===== src/rtl/seq_sched_pkg.sv =====
// Shared types, defaults and the round-robin pick helper for the
// serial pattern-match scheduler.
package seq_sched_pkg;

    // Scheduler FSM states
    typedef enum logic [1:0] {
        IDLE   = 2'd0,
        SHIFT  = 2'd1,
        DRAIN  = 2'd2,
        REPORT = 2'd3
    } state_t;

    // Default word and pattern geometry
    localparam int         DEF_WORD_W  = 8;
    localparam int         DEF_PAT_W   = 4;
    localparam logic [3:0] DEF_PATTERN = 4'b0110;

    // Widest request vector the pick helper handles
    localparam int RR_MAX = 32;

    // First set request at or after ptr, wrapping at nreq.
    // Returns ptr when nothing is set (callers only use it with req!=0).
    function automatic int rr_pick(
        input logic [RR_MAX-1:0] req,
        input int                ptr,
        input int                nreq
    );
        int   pick;
        int   idx;
        logic found;
        pick  = ptr;
        found = 1'b0;
        for (int k = 0; k < RR_MAX; k++) begin
            if (k < nreq) begin
                idx = ptr + k;
                if (idx >= nreq) begin
                    idx = idx - nreq;
                end else begin
                    idx = idx;
                end
                if (!found && req[idx]) begin
                    pick  = idx;
                    found = 1'b1;
                end else begin
                    found = found;
                end
            end else begin
                found = found;
            end
        end
        return pick;
    endfunction

endpackage


===== src/rtl/seq_match_core.sv =====
// Serial pattern matcher: a (PAT_W-1)-bit history plus a fill counter, so
// a match is only reported once a full window of the current word is seen.
module seq_match_core #(
    parameter int               PAT_W   = 4,
    parameter logic [PAT_W-1:0] PATTERN = 4'b0110
) (
    input  logic clk,
    input  logic rst,
    input  logic clr,
    input  logic bit_vld,
    input  logic bit_in,
    output logic match
);

    localparam int               FILL_W    = $clog2(PAT_W);
    localparam logic [FILL_W-1:0] FILL_FULL = FILL_W'(PAT_W - 1);

    logic [PAT_W-2:0]  hist_r;
    logic [FILL_W-1:0] fill_r;
    logic              match_r;
    logic [PAT_W-1:0]  win_s;

    // Current window: history followed by the incoming bit (oldest first)
    always_comb begin
        win_s = {hist_r, bit_in};
    end

    // History shift, fill tracking and registered match flag
    always_ff @(posedge clk or negedge rst) begin
        if (!rst) begin
            hist_r  <= {(PAT_W-1){1'b0}};
            fill_r  <= {FILL_W{1'b0}};
            match_r <= 1'b0;
        end else if (clr) begin
            hist_r  <= {(PAT_W-1){1'b0}};
            fill_r  <= {FILL_W{1'b0}};
            match_r <= 1'b0;
        end else if (bit_vld) begin
            match_r <= (fill_r == FILL_FULL) && (win_s == PATTERN);
            hist_r  <= win_s[PAT_W-2:0];
            if (fill_r != FILL_FULL) begin
                fill_r <= fill_r + FILL_W'(1'b1);
            end
        end else begin
            match_r <= 1'b0;
        end
    end

    assign match = match_r;

endmodule


===== src/rtl/seq_detect_scheduler.sv =====
// Round-robin scheduler sharing one serial pattern matcher between NREQ
// requesters. Each granted word is shifted MSB-first, hits are counted and
// the count is reported with the requester id on a one-cycle done pulse.
module seq_detect_scheduler
    import seq_sched_pkg::*;
#(
    parameter int               NREQ    = 4,
    parameter int               WORD_W  = DEF_WORD_W,
    parameter int               PAT_W   = DEF_PAT_W,
    parameter logic [PAT_W-1:0] PATTERN = PAT_W'(DEF_PATTERN),
    localparam int              IDW     = $clog2(NREQ),
    localparam int              CNT_W   = $clog2(WORD_W + 1)
) (
    input  logic                   clk,
    input  logic                   rst,
    input  logic [NREQ-1:0]        req,
    input  logic [NREQ*WORD_W-1:0] req_word,
    output logic [NREQ-1:0]        gnt,
    output logic                   busy,
    output logic                   bit_out,
    output logic                   done,
    output logic [IDW-1:0]         done_id,
    output logic [CNT_W-1:0]       hit_cnt
);

    localparam int IDX_W = $clog2(WORD_W);

    state_t              state_r;
    logic [WORD_W-1:0]   word_r;
    logic [IDW-1:0]      id_r;
    logic [IDW-1:0]      ptr_r;
    logic [IDX_W-1:0]    idx_r;
    logic [CNT_W-1:0]    cnt_r;

    logic [NREQ-1:0]     gnt_r;
    logic                busy_r;
    logic                bit_out_r;
    logic                done_r;
    logic [IDW-1:0]      done_id_r;
    logic [CNT_W-1:0]    hit_cnt_r;

    logic [RR_MAX-1:0]   req_ext_s;
    logic [IDW-1:0]      win_s;
    logic [WORD_W-1:0]   win_word_s;
    logic                any_req_s;
    logic                clr_s;
    logic                bit_vld_s;
    logic                match_s;

    // Round-robin winner among current requests and the word it carries
    always_comb begin
        req_ext_s            = {RR_MAX{1'b0}};
        req_ext_s[NREQ-1:0]  = req;
        win_s                = IDW'(rr_pick(req_ext_s, int'(ptr_r), NREQ));
        win_word_s           = req_word[win_s*WORD_W +: WORD_W];
        any_req_s            = |req;
    end

    // Engine control: wipe history on grant, feed bits only while shifting
    always_comb begin
        clr_s     = (state_r == IDLE) && any_req_s;
        bit_vld_s = (state_r == SHIFT);
    end

    seq_match_core #(
        .PAT_W   (PAT_W),
        .PATTERN (PATTERN)
    ) u_core (
        .clk     (clk),
        .rst     (rst),
        .clr     (clr_s),
        .bit_vld (bit_vld_s),
        .bit_in  (bit_out_r),
        .match   (match_s)
    );

    // Scheduler FSM: arbitration, word shifting, hit counting, result report
    always_ff @(posedge clk or negedge rst) begin
        if (!rst) begin
            state_r   <= IDLE;
            word_r    <= {WORD_W{1'b0}};
            id_r      <= {IDW{1'b0}};
            ptr_r     <= {IDW{1'b0}};
            idx_r     <= {IDX_W{1'b0}};
            cnt_r     <= {CNT_W{1'b0}};
            gnt_r     <= {NREQ{1'b0}};
            busy_r    <= 1'b0;
            bit_out_r <= 1'b0;
            done_r    <= 1'b0;
            done_id_r <= {IDW{1'b0}};
            hit_cnt_r <= {CNT_W{1'b0}};
        end else begin
            case (state_r)
                IDLE: begin
                    done_r    <= 1'b0;
                    done_id_r <= {IDW{1'b0}};
                    hit_cnt_r <= {CNT_W{1'b0}};
                    if (any_req_s) begin
                        state_r   <= SHIFT;
                        word_r    <= win_word_s;
                        id_r      <= win_s;
                        idx_r     <= IDX_W'(WORD_W - 1);
                        cnt_r     <= {CNT_W{1'b0}};
                        gnt_r     <= NREQ'(1'b1) << win_s;
                        busy_r    <= 1'b1;
                        // The MSB must be on the engine input in the first SHIFT cycle
                        bit_out_r <= win_word_s[WORD_W-1];
                        if (win_s == IDW'(NREQ - 1)) begin
                            ptr_r <= {IDW{1'b0}};
                        end else begin
                            ptr_r <= win_s + IDW'(1'b1);
                        end
                    end else begin
                        gnt_r     <= {NREQ{1'b0}};
                        busy_r    <= 1'b0;
                        bit_out_r <= 1'b0;
                    end
                end
                SHIFT: begin
                    gnt_r  <= {NREQ{1'b0}};
                    word_r <= {word_r[WORD_W-2:0], 1'b0};
                    if (match_s) begin
                        cnt_r <= cnt_r + CNT_W'(1'b1);
                    end
                    if (idx_r == {IDX_W{1'b0}}) begin
                        state_r   <= DRAIN;
                        bit_out_r <= 1'b0;
                    end else begin
                        idx_r     <= idx_r - IDX_W'(1'b1);
                        bit_out_r <= word_r[WORD_W-2];
                    end
                end
                DRAIN: begin
                    // The match from the last shifted bit lands in this cycle
                    hit_cnt_r <= cnt_r + {{(CNT_W-1){1'b0}}, match_s};
                    done_r    <= 1'b1;
                    done_id_r <= id_r;
                    state_r   <= REPORT;
                end
                REPORT: begin
                    done_r    <= 1'b0;
                    done_id_r <= {IDW{1'b0}};
                    hit_cnt_r <= {CNT_W{1'b0}};
                    busy_r    <= 1'b0;
                    state_r   <= IDLE;
                end
                default: begin
                    state_r   <= IDLE;
                    gnt_r     <= {NREQ{1'b0}};
                    busy_r    <= 1'b0;
                    bit_out_r <= 1'b0;
                    done_r    <= 1'b0;
                    done_id_r <= {IDW{1'b0}};
                    hit_cnt_r <= {CNT_W{1'b0}};
                end
            endcase
        end
    end

    assign gnt     = gnt_r;
    assign busy    = busy_r;
    assign bit_out = bit_out_r;
    assign done    = done_r;
    assign done_id = done_id_r;
    assign hit_cnt = hit_cnt_r;

endmodule


===== config.mk =====
export PLATFORM = asap7
export DESIGN_NAME = seq_detect_scheduler
export DESIGN_NICKNAME = d
export VERILOG_FILES = /design/src/rtl/seq_sched_pkg.sv /design/src/rtl/seq_match_core.sv /design/src/rtl/seq_detect_scheduler.sv
export SDC_FILE = /design/constraint.sdc
export NUM_CORES = 1
export LEC_CHECK = 0
export BUFFER_PORTS_ARGS = -buffer_cell BUFx2_ASAP7_75t_R
export CORE_ASPECT_RATIO = 0.7
export CORE_UTILIZATION = 60
export CORNER = TC
export DETAILED_ROUTE_END_ITERATION = 8
export PLACE_DENSITY = 0.94
export SYNTH_ARGS = -nofsm -noshare
export SYNTH_HDL_FRONTEND = slang
export SYNTH_HIERARCHICAL = 1
export SYNTH_MINIMUM_KEEP_SIZE = 0
export SYNTH_SLANG_ARGS = --single-unit

===== constraint.sdc =====
# times in ps, capacitances in fF
create_clock -name clk -period 495 [get_ports clk]
set_clock_uncertainty 10 [all_clocks]
set_input_delay 24.75 -clock clk [delete_from_list [all_inputs] [get_ports clk]]
set_output_delay 24.75 -clock clk [all_outputs]
set_load 2 [all_outputs]

==> impl_results.md, run 1 <==
* Pwr/cell area at 11600 nW/um^2
* Period utilization at 0.762
* Port Buffers at 50
* Worst rel slew slack at 0.450
* DR WL M3 at 293 um
* Largest family of logic cells by synthesized area: compound AO/OA/AOI/OAI gates
* Worst setup EP type: flop
* Synth cell types at 41
* Final wirelength at 639 um
* Fin. Hold Viols at 5
* Post-Place Worst Slack at 121 ps
* RSZ-0062 raised after global routing: false
* Synth Cell Area at 34.3 sq um
* Final setup violation count at 0
* Adder-Cell Fraction of Synth Area at 0
* Pin count of the biggest net entering global routing at 40
* Max cap viols at 0
* TritonCTS clock tree: built
* Share of cells above drive strength 1 at 0.421
* Total negative setup slack at 0 ps
* Critical path type: flop to flop
* Fin cells at 374
* FF+latch count, synth at 39
* Slowest cell on crit path: DFFASRHQNx1
* Share of the synthesized area in the top cell type at 0.431
* Hold crit path type: input port to async pin
* Simple-gate share of the synthesized area at 0.208
* Initial Util at 0.616
* Vias per inst at 6.64
* VDD IR max at 0.00543 V
* Wire length per cell at 1.71 um
* Top-count cell post-synth: DFFASRHQNx1
* Mean Syn Cell Area at 0.142 sq um
* Final worst slack at 118 ps
* Final critical-path required period at 377 ps
* Worst slew pin tran at 176 ps
* Hold Worst Slack at -0.558 ps
* GRT Total Usage at 0.0885
* Antenna Cells at 0
* Max frequency at 2650 MHz
* Boundary Pins at 51
* Post-CTS Setup Repair Bufs at 0
* Total power at 472 uW
* Area growth, synth to finish at 18.1%
* Die Span X at 11.0 um
* Cells after DPL at 363
* # rows at 23
* FFs w/ async S/R, synth at 1.00
* Nets at 365
* Max incr delay on CP at 79 ps
* Failing checks: negative hold slack
* Worst path arrival time at 421 ps
* Leak Pwr at 0.0273 uW
* # resized after CTS at 0
* Utilization after layout at 0.727
* Sink Count at 39
* Global-route wire length before repair at 1.06 mm
* Global route overflow at 0
* Post-DP HPWL at 495 um
* Status: finished, violations left
* Clock Tree Buf Depth at 2
* Routed Antenna Nets at 0
* Critical Path RT at 538 ps
* Slew Limit Fails at 0
* List of most frequent post-synthesis cells: DFFASRHQNx1, INVx1, AND2x2
* RePlAce Congestion at 0.536
* Core area at 55.7 sq um
* Complex-gate fraction of the synthesized area at 0.237
* CTS Root Cell: BUFx2
* Via count at 2484
* # hold bufs at CTS at 2
* Xor/xnor share of the synthesized area at 0.0234
* H-tree levels at 2
* Main synth FF type: DFFASRHQNx1
* Cts bufs inserted at 5
* Uppermost layer routed: M5
* DRT Pass-1 Iters at 4
* DRC at 0
* Seq/Total Area, Yosys at 0.431
* Die Footprint at 91.9 sq um
* Vias in the first global route at 2332
* Crit-path max FO at 16
* Worst skew pair latency at 56 ps
* Yosys top cell by area: DFFASRHQNx1
* Ys Warns at 33
* Cell count after synthesis at 242
* CP Launch Type: flop
* FILL cells at 316
* DRT iter0 DRCs at 35
* Die Y at 8.33 um
* Worst-path clk slew at 34 ps
* M4 routed WL at 84 um
* Top post-synthesis cells by area: DFFASRHQNx1, AND2x2, INVx1
* Critical path, cell by cell: INVx1 > NAND2x1 > INVx2 > OR2x6 > OA33x2 > AO21x2
* Routed M2 length at 229 um
==> layout make-up <==
cell class | instances | area, sq um | area share
flip-flops and latches | 39 | 14.8 | 0.365
clock buffers | 7 | 0.744 | 0.0184
repair buffers | 54 | 3.95 | 0.0976
inverters | 38 | 1.81 | 0.0447
well taps | 46 | 1.34 | 0.0331
tie cells | 39 | 1.71 | 0.0421
clock inverters | 1 | 0.0729 | 0.00180
multi-input cells | 150 | 16.1 | 0.397
==> stage by stage <==
step / instance area (sq um) / hold WS [ps]
floorplan: 35.9 / -6.41
detailed placement: 39.5 / 48.3
CTS: 40.4 / 0.118
finish: 40.5 / -0.558
global placement: 39.5 / 48.3
global route: 40.5 / 0.557
==> routing by layer <==
layer / GRT usage / up-vias
M1: - / 952
M2: 0.206 / 1300
M3: 0.163 / 193
M4: 0.0372 / 39
M5: 0.0302 / 0
M6: 0 / 0
M7: 0 / -
==> state kept, by name, summed over array words and instances, names as in the netlist <==
| register | cells |
|---|---|
| gnt | 4 |
| word_r | 7 |
| u_core/fill_r | 2 |
| done | 1 |
| u_core/match | 1 |
| busy | 1 |
| u_core/hist_r | 3 |
| id_r | 2 |
| cnt_r | 4 |
| ptr_r | 2 |
| bit_out | 1 |
| idx_r | 3 |
| state_r | 2 |
| done_id | 2 |
| hit_cnt | 4 |
==> cells in the final DEF, fill, tap and decap left out, drive strengths merged <==
| cell type | n |
|---|---|
| NOR2 | 11 |
| AND4 | 2 |
| AO21 | 17 |
| BUF | 61 |
| OR4 | 3 |
| TIEHI | 39 |
| OA211 | 5 |
| OR2 | 6 |
| NAND2 | 11 |
| XNOR2 | 2 |
| AO32 | 6 |
| AOI22 | 2 |
| OAI22 | 4 |
| OR3 | 6 |
| INV | 39 |
| OA31 | 1 |
| OA222 | 2 |
| OAI21 | 9 |
| OA33 | 6 |
| DFFASRHQN | 39 |
| AND3 | 7 |
| AO221 | 1 |
| AO222 | 1 |
| AOI21 | 2 |
| AND2 | 31 |
| OA22 | 1 |
| AO22 | 4 |
| OA21 | 7 |
| XOR2 | 3 |
==> final timing paths <==
kind,start,end,slack (ps),cells past startpoint
worst min-delay path,rst,gnt[0],-0.6,2
worst max-delay path,state_r[0],word_r[2],118,6
min in group clk,req_word[24],word_r[0],14,4
worst min register to register,done_id[1],done_id[1],46,1
worst max register to register,state_r[0],word_r[2],118,6
max in group asynchronous,rst,hit_cnt[2],433,2
==> report_power, final <==
part           internal [uW]  switching (uW)  total, uW
clock network           26.3            31.4       57.7
logic                    124             130        255
registers                128            31.4        159
==> logic make-up after synthesis <==
kind of cell | count (synthesis)
xor gates and xnor gates | 5
AOI/OAI and AO/OA | 68
DFF | 39
buffers and inverters | 51
other | 2
and+or+nand+nor | 77
==> critical path, delay by kind of cell (launching register included) <==
kind	cells	cell delay (ps)
AOI/OAI and AO/OA	2	66
buffers and inverters	2	93
DFF	1	79
and+or+nand+nor	2	126
No activity file was read; power rests on OpenSTA's default activity.
==> inputs of run 2 (changes only) <==
--- a/config.mk
+++ b/config.mk
@@ -7,10 +7,10 @@
 export LEC_CHECK = 0
 export BUFFER_PORTS_ARGS = -buffer_cell BUFx2_ASAP7_75t_R
 export CORE_ASPECT_RATIO = 0.7
-export CORE_UTILIZATION = 60
+export CORE_UTILIZATION = 56
 export CORNER = TC
 export DETAILED_ROUTE_END_ITERATION = 8
-export PLACE_DENSITY = 0.94
+export PLACE_DENSITY = 0.89
 export SYNTH_ARGS = -nofsm -noshare
 export SYNTH_HDL_FRONTEND = slang
 export SYNTH_HIERARCHICAL = 1
==> constraint.sdc (replaced) <==
# times in ps, capacitances in fF
create_clock -name clk -period 380 [get_ports clk]
set_clock_uncertainty 10 [all_clocks]
set_input_delay 19 -clock clk [delete_from_list [all_inputs] [get_ports clk]]
set_output_delay 19 -clock clk [all_outputs]
set_load 2 [all_outputs]
==> impl_results.md, run 2 (synthesized netlist as in run 1, its figures left out) <==
* Status: complete, no violations
* VDD IR max at 0.00759 V (+40%)
* Routed Antenna Nets at 0 (unchanged)
* Pwr/cell area at 14800 nW/um^2 (+27%)
* Most common cell after layout, fill and taps aside: BUFx2
* Core area at 57.7 sq um (+3.6%)
* Hold crit path type: input port to async pin
* Cts bufs inserted at 5 (unchanged)
* Slew Limit Fails at 0 (unchanged)
* Worst path arrival time at 354 ps (-67 ps)
* Utilization after layout at 0.701 (-0.0264)
* Final setup violation count at 0 (unchanged)
* Wire length per cell at 1.69 um (-0.84%)
* Boundary Pins at 51 (unchanged)
* CP most frequent cell: OR3x1
* FILL cells at 316 (unchanged)
* CP top delay family: simple AND/OR/NAND/NOR gates
* Most frequent cells in the layout: BUFx2, DFFASRHQNx1, TIEHIx1
* Max incr delay on CP at 89 ps (+10 ps)
* Clock Tree Buf Depth at 2 (unchanged)
* Worst skew pair latency at 55 ps (about the same)
* Max cap viols at 0 (unchanged)
* Area growth, synth to finish at 17.9%
* Post-DP HPWL at 483 um (-2.4%)
* Worst rel slew slack at 0.515 (+0.0649)
* Total negative setup slack at 0 ps (unchanged)
* Via count at 2509 (+1.0%)
* Critical Path RT at 407 ps (-131 ps)
* Final wirelength at 637 um (-0.31%)
* Die Footprint at 97.0 sq um (+5.6%)
* # resized after CTS at 0 (unchanged)
* DRC at 0 (unchanged)
* Global route overflow at 0 (unchanged)
* Fin. Hold Viols at 0 (-5)
* Critical path type: flop to flop
* Period utilization at 0.860 (+0.0973)
* Vias in the first global route at 2259 (-3.1%)
* H-tree levels at 2 (unchanged)
* Port Buffers at 50 (unchanged)
* GRT Total Usage at 0.0816 (-0.00684)
* Largest register by flop count: word_r
* Initial Util at 0.595 (-0.0215)
* CP Launch Type: flop
* Pin count of the biggest net entering global routing at 37 (-7.5%)
* Global-route wire length before repair at 1.00 mm (-4.9%)
* # rows at 23 (unchanged)
* Worst slew pin tran at 155 ps (-20.8 ps)
* Sink Count at 39 (unchanged)
* Critical path, cell by cell: INVx1 > OR3x1 > OR3x1 > OR2x2 > XOR2x2 > AND2x2
* CTS Root Cell: BUFx2
* Nets at 368 (+0.82%)
* Antenna Cells at 0 (unchanged)
* CP bufs+invs at 1 (-1)
* RR Startpoint: state_r[1]
* Slowest cell on crit path: DFFASRHQNx1
* Crit-path max FO at 8 (-8)
* DRT iter0 DRCs at 65 (+86%)
* Die Span X at 11.4 um (+2.9%)
* Worst-path clk slew at 39 ps (+4 ps)
* RSZ-0062 raised after global routing: false
* Share of cells above drive strength 1 at 0.424 (+0.00351)
* CP startpoint: state_r[1]
* DRT Pass-1 Iters at 2 (-2)
* Worst setup EP type: flop
* Max FFs per register at 7 (unchanged)
* Max frequency at 3060 MHz (+16%)
* Die Y at 8.55 um (+2.7%)
* Vias per inst at 6.67 (+0.47%)
* Final critical-path required period at 327 ps (-50.7 ps)
* Leak Pwr at 0.0272 uW (-0.62%)
* TritonCTS clock tree: built
* RePlAce Congestion at 0.503 (-6.2%)
## run 2: cell count changes in the layout (fill, tap and decap cells not counted)
| cell | previous run | this run |
|---|---|---|
| INVx4 | 2 | 3 |
| BUFx8 | 1 | 0 |
| BUFx10 | 1 | 0 |
| BUFx3 | 1 | 2 |
| BUFx2 | 58 | 60 |
## run 2: final timing paths
check / cells past startpoint / to / slack [ps]
worst min register to register: 1 / done_id[0] / 45
min in group clk: 4 / bit_out / 12
worst max-delay path: 6 / cnt_r[3] / 53
worst max register to register: 6 / cnt_r[3] / 53
worst min-delay path: 3 / done / 9
max in group asynchronous: 4 / idx_r[0] / 270
## run 2: what timing repair did
item,in CTS,in global routing
setup buffers,0,0
endpoints found under the hold margin,40,0
setup endpoints to repair,0,0
hold buffers,5,0
## run 2: tightest hold or removal path, delay by kind of cell
| family | cells | cell delay (ps) |
|---|---|---|
| buffers and inverters | 3 | 98 |
## run 2: cell type report
cell class                 count  area, sq um  area share
sequential                    39         14.8       0.366
tap                           46         1.34      0.0332
clock inverter                 2        0.160     0.00397
tie                           39         1.71      0.0422
inverter                      38         1.81      0.0447
clock buffer                   5        0.365     0.00902
timing repair buffer          57         4.18       0.103
multi-input combinational    150         16.1       0.398
## run 2: power by group
part           leakage [uW]  switching, uW  internal, uW  total [uW]
sequential          0.00631           40.6           167         207
clock              0.000520           41.5          15.9        57.3
combinational        0.0203            168           165         333
## run 2: through the flow
| step | hold WS (ps) | std cells | area, sq um | power [uW] | worst slack (ps) |
|---|---|---|---|---|---|
| after floorplan | -12.2 | 279 | 35.9 | 516 | 77.7 |
| after global placement | 45.3 | 364 | 39.5 | 535 | 67.7 |
| after detailed placement | 46.7 | 364 | 39.5 | 540 | 64.1 |
| after CTS | 10.5 | 376 | 40.4 | 597 | 55.8 |
| after global routing | 8.73 | 376 | 40.4 | 618 | 49.2 |
| final | 9.44 | 376 | 40.4 | 597 | 53.4 |
## run 2: per-layer routing
layer	GRT usage	up-vias	wire, um
M1	-	957	-
M2	0.197	1339	238
M3	0.148	176	284
M4	0.0331	37	75
M5	0.0261	0	38
M6	0	0	0
M7	0	-	0
==> inputs of run 3 (changes only) <==
==> constraint.sdc (replaced) <==
# times in ps, capacitances in fF
create_clock -name clk -period 355 [get_ports clk]
set_clock_uncertainty 10 [all_clocks]
set_input_delay 17.75 -clock clk [delete_from_list [all_inputs] [get_ports clk]]
set_output_delay 17.75 -clock clk [all_outputs]
set_load 2 [all_outputs]
==> impl_results.md, run 3 (synthesized netlist as in run 1, its figures left out) <==
* Status: complete, no violations
* Die Span X at 11.4 um (unchanged)
* RR Startpoint: ptr_r[1]
* Port Buffers at 50 (unchanged)
* Final setup violation count at 0 (unchanged)
* Pwr/cell area at 16200 nW/um^2 (+9.7%)
* Pin count of the biggest net entering global routing at 27 (-27%)
* Cts bufs inserted at 5 (unchanged)
* Hold Path Stages at 4
* R2R depth at 6 (unchanged)
* Critical path type: flop to flop
* FILL cells at 300 (-5.1%)
* Vias in the first global route at 2393 (+5.9%)
* VDD IR max at 0.00836 V (+10%)
* Share of cells above drive strength 1 at 0.431 (+0.00690)
* Worst rel slew slack at 0.629 (+0.114)
* Most frequent cells in the layout: BUFx2, DFFASRHQNx1, TIEHIx1
* Final critical-path required period at 321 ps (-6.11 ps)
* H-tree levels at 2 (unchanged)
* # rows at 23 (unchanged)
* Hold path endpoint: bit_out
* Max FFs per register at 7 (unchanged)
* CP Launch Type: flop
* RSZ-0062 raised after global routing: false
* Leak Pwr at 0.0279 uW (+2.6%)
* Most common cell after layout, fill and taps aside: BUFx2
* Global-route wire length before repair at 1.04 mm (+4.0%)
* CTS Root Cell: BUFx2
* Nets at 371 (+0.82%)
* Global route overflow at 0 (unchanged)
* DR WL M3 at 309 um (+8.8%)
* Worst slew pin tran at 119 ps (-36.6 ps)
* Hold Worst Slack at 10.1 ps (+0.669 ps)
* Post-CTS Setup Repair Bufs at 0 (unchanged)
* DRT Pass-1 Iters at 6 (+4)
* Fin. Hold Viols at 0 (unchanged)
* Total negative setup slack at 0 ps (unchanged)
* Antenna Cells at 0 (unchanged)
* Worst reg2reg endpoint: word_r[6]
* Worst skew pair latency at 55 ps (about the same)
* Slew Limit Fails at 0 (unchanged)
* RePlAce Congestion at 0.523 (+4.0%)
* Sink Count at 39 (unchanged)
* Max cap viols at 0 (unchanged)
* Core area at 57.7 sq um (unchanged)
* Period utilization at 0.903 (+0.0433)
* M4 routed WL at 85 um (+13%)
* Clock Tree Buf Depth at 2 (unchanged)
* Max frequency at 3120 MHz (+1.9%)
* Boundary Pins at 51 (unchanged)
* Worst setup EP type: flop
* Post-DP HPWL at 497 um (+2.9%)
* Routed M2 length at 229 um (-3.8%)
* Routed Antenna Nets at 0 (unchanged)
* Final worst slack at 34.5 ps (-18.9 ps)
* Wire length per cell at 1.74 um (+2.8%)
* Worst path arrival time at 364 ps (+10 ps)
* R2r setup slk at 34 ps (-19 ps)
* Post-Place Worst Slack at 37.7 ps (-26.3 ps)
* Final wirelength at 662 um (+3.9%)
* Critical Path RT at 399 ps (-9 ps)
* Hold crit path type: input port to flop
* Vias per inst at 6.81 (+2.1%)
* Hold wc startpoint: req_word[31]
* Area growth, synth to finish at 19.4%
* TritonCTS clock tree: built
* Via count at 2589 (+3.2%)
* Largest register by flop count: word_r
* DRT iter0 DRCs at 79 (+22%)
* Worst-path clk slew at 34 ps (-5 ps)
* GRT Total Usage at 0.0856 (+0.00400)
* Initial Util at 0.595 (unchanged)
* Crit-path max FO at 19 (+11)
* Die Y at 8.55 um (unchanged)
* DRC at 0 (unchanged)
* Die Footprint at 97.0 sq um (unchanged)
run 3: how the worst max path moves through the flow:
stage	startpoint	endpoint	slack, ps
5_1_grt	ptr_r[1]	word_r[2]	26
3_5_place_dp	ptr_r[1]	word_r[6]	38
4_1_cts	ptr_r[1]	word_r[6]	35
2_1_floorplan	ptr_r[1]	word_r[2]	53
6_report	ptr_r[1]	word_r[6]	34
3_3_place_gp	ptr_r[1]	word_r[2]	44
run 3: timing repair:
action / 4_1_cts / 5_1_grt
hold endpoints to repair: 40 / 0
hold buffers: 6 / 0
gates resized for setup: 0 / 0
run 3: critical path: stages (launching register included):
cell         delay [ps]
DFFASRHQNx1          91
INVx4                18
AO22x2               29
AO222x2              72
AND2x2               34
OA33x2               39
AO21x2               26
run 3: area by class of cell:
type	count	area, sq um	share of cell area
Tie cell	39	1.71	0.0417
Multi-Input combinational cell	150	16.1	0.393
Inverter	38	1.81	0.0441
Sequential cell	39	14.8	0.361
Tap cell	46	1.34	0.0328
Clock buffer	7	0.714	0.0174
Clock inverter	1	0.0875	0.00214
Timing Repair Buffer	60	4.43	0.108
run 3: routing by layer:
| layer | up-vias | share of wire | global-route usage |
|---|---|---|---|
| M1 | 964 | - | - |
| M6 | 0 | 0 | 0 |
| M7 | - | 0 | 0 |
| M3 | 207 | 0.47 | 0.167 |
| M4 | 41 | 0.13 | 0.0348 |
| M2 | 1377 | 0.35 | 0.194 |
| M5 | 0 | 0.057 | 0.0261 |
run 3: stage by stage:
stage / instances / instance area [sq um] / power [uW] / util
after floorplan: 279 / 35.9 / 552 / -
after global placement: 366 / 39.7 / 578 / 0.689
after detailed placement: 366 / 39.7 / 585 / 0.689
after CTS: 380 / 41.0 / 664 / 0.710
after global routing: 380 / 41.0 / 687 / 0.710
final: 380 / 41.0 / 664 / 0.710
run 3: power breakdown:
group | switching, uW | internal, uW | total (uW) | leakage, uW
Sequential | 41.6 | 178 | 220 | 0.00631
Clock | 44.0 | 34.5 | 78.6 | 0.000921
Combinational | 185 | 180 | 366 | 0.0206
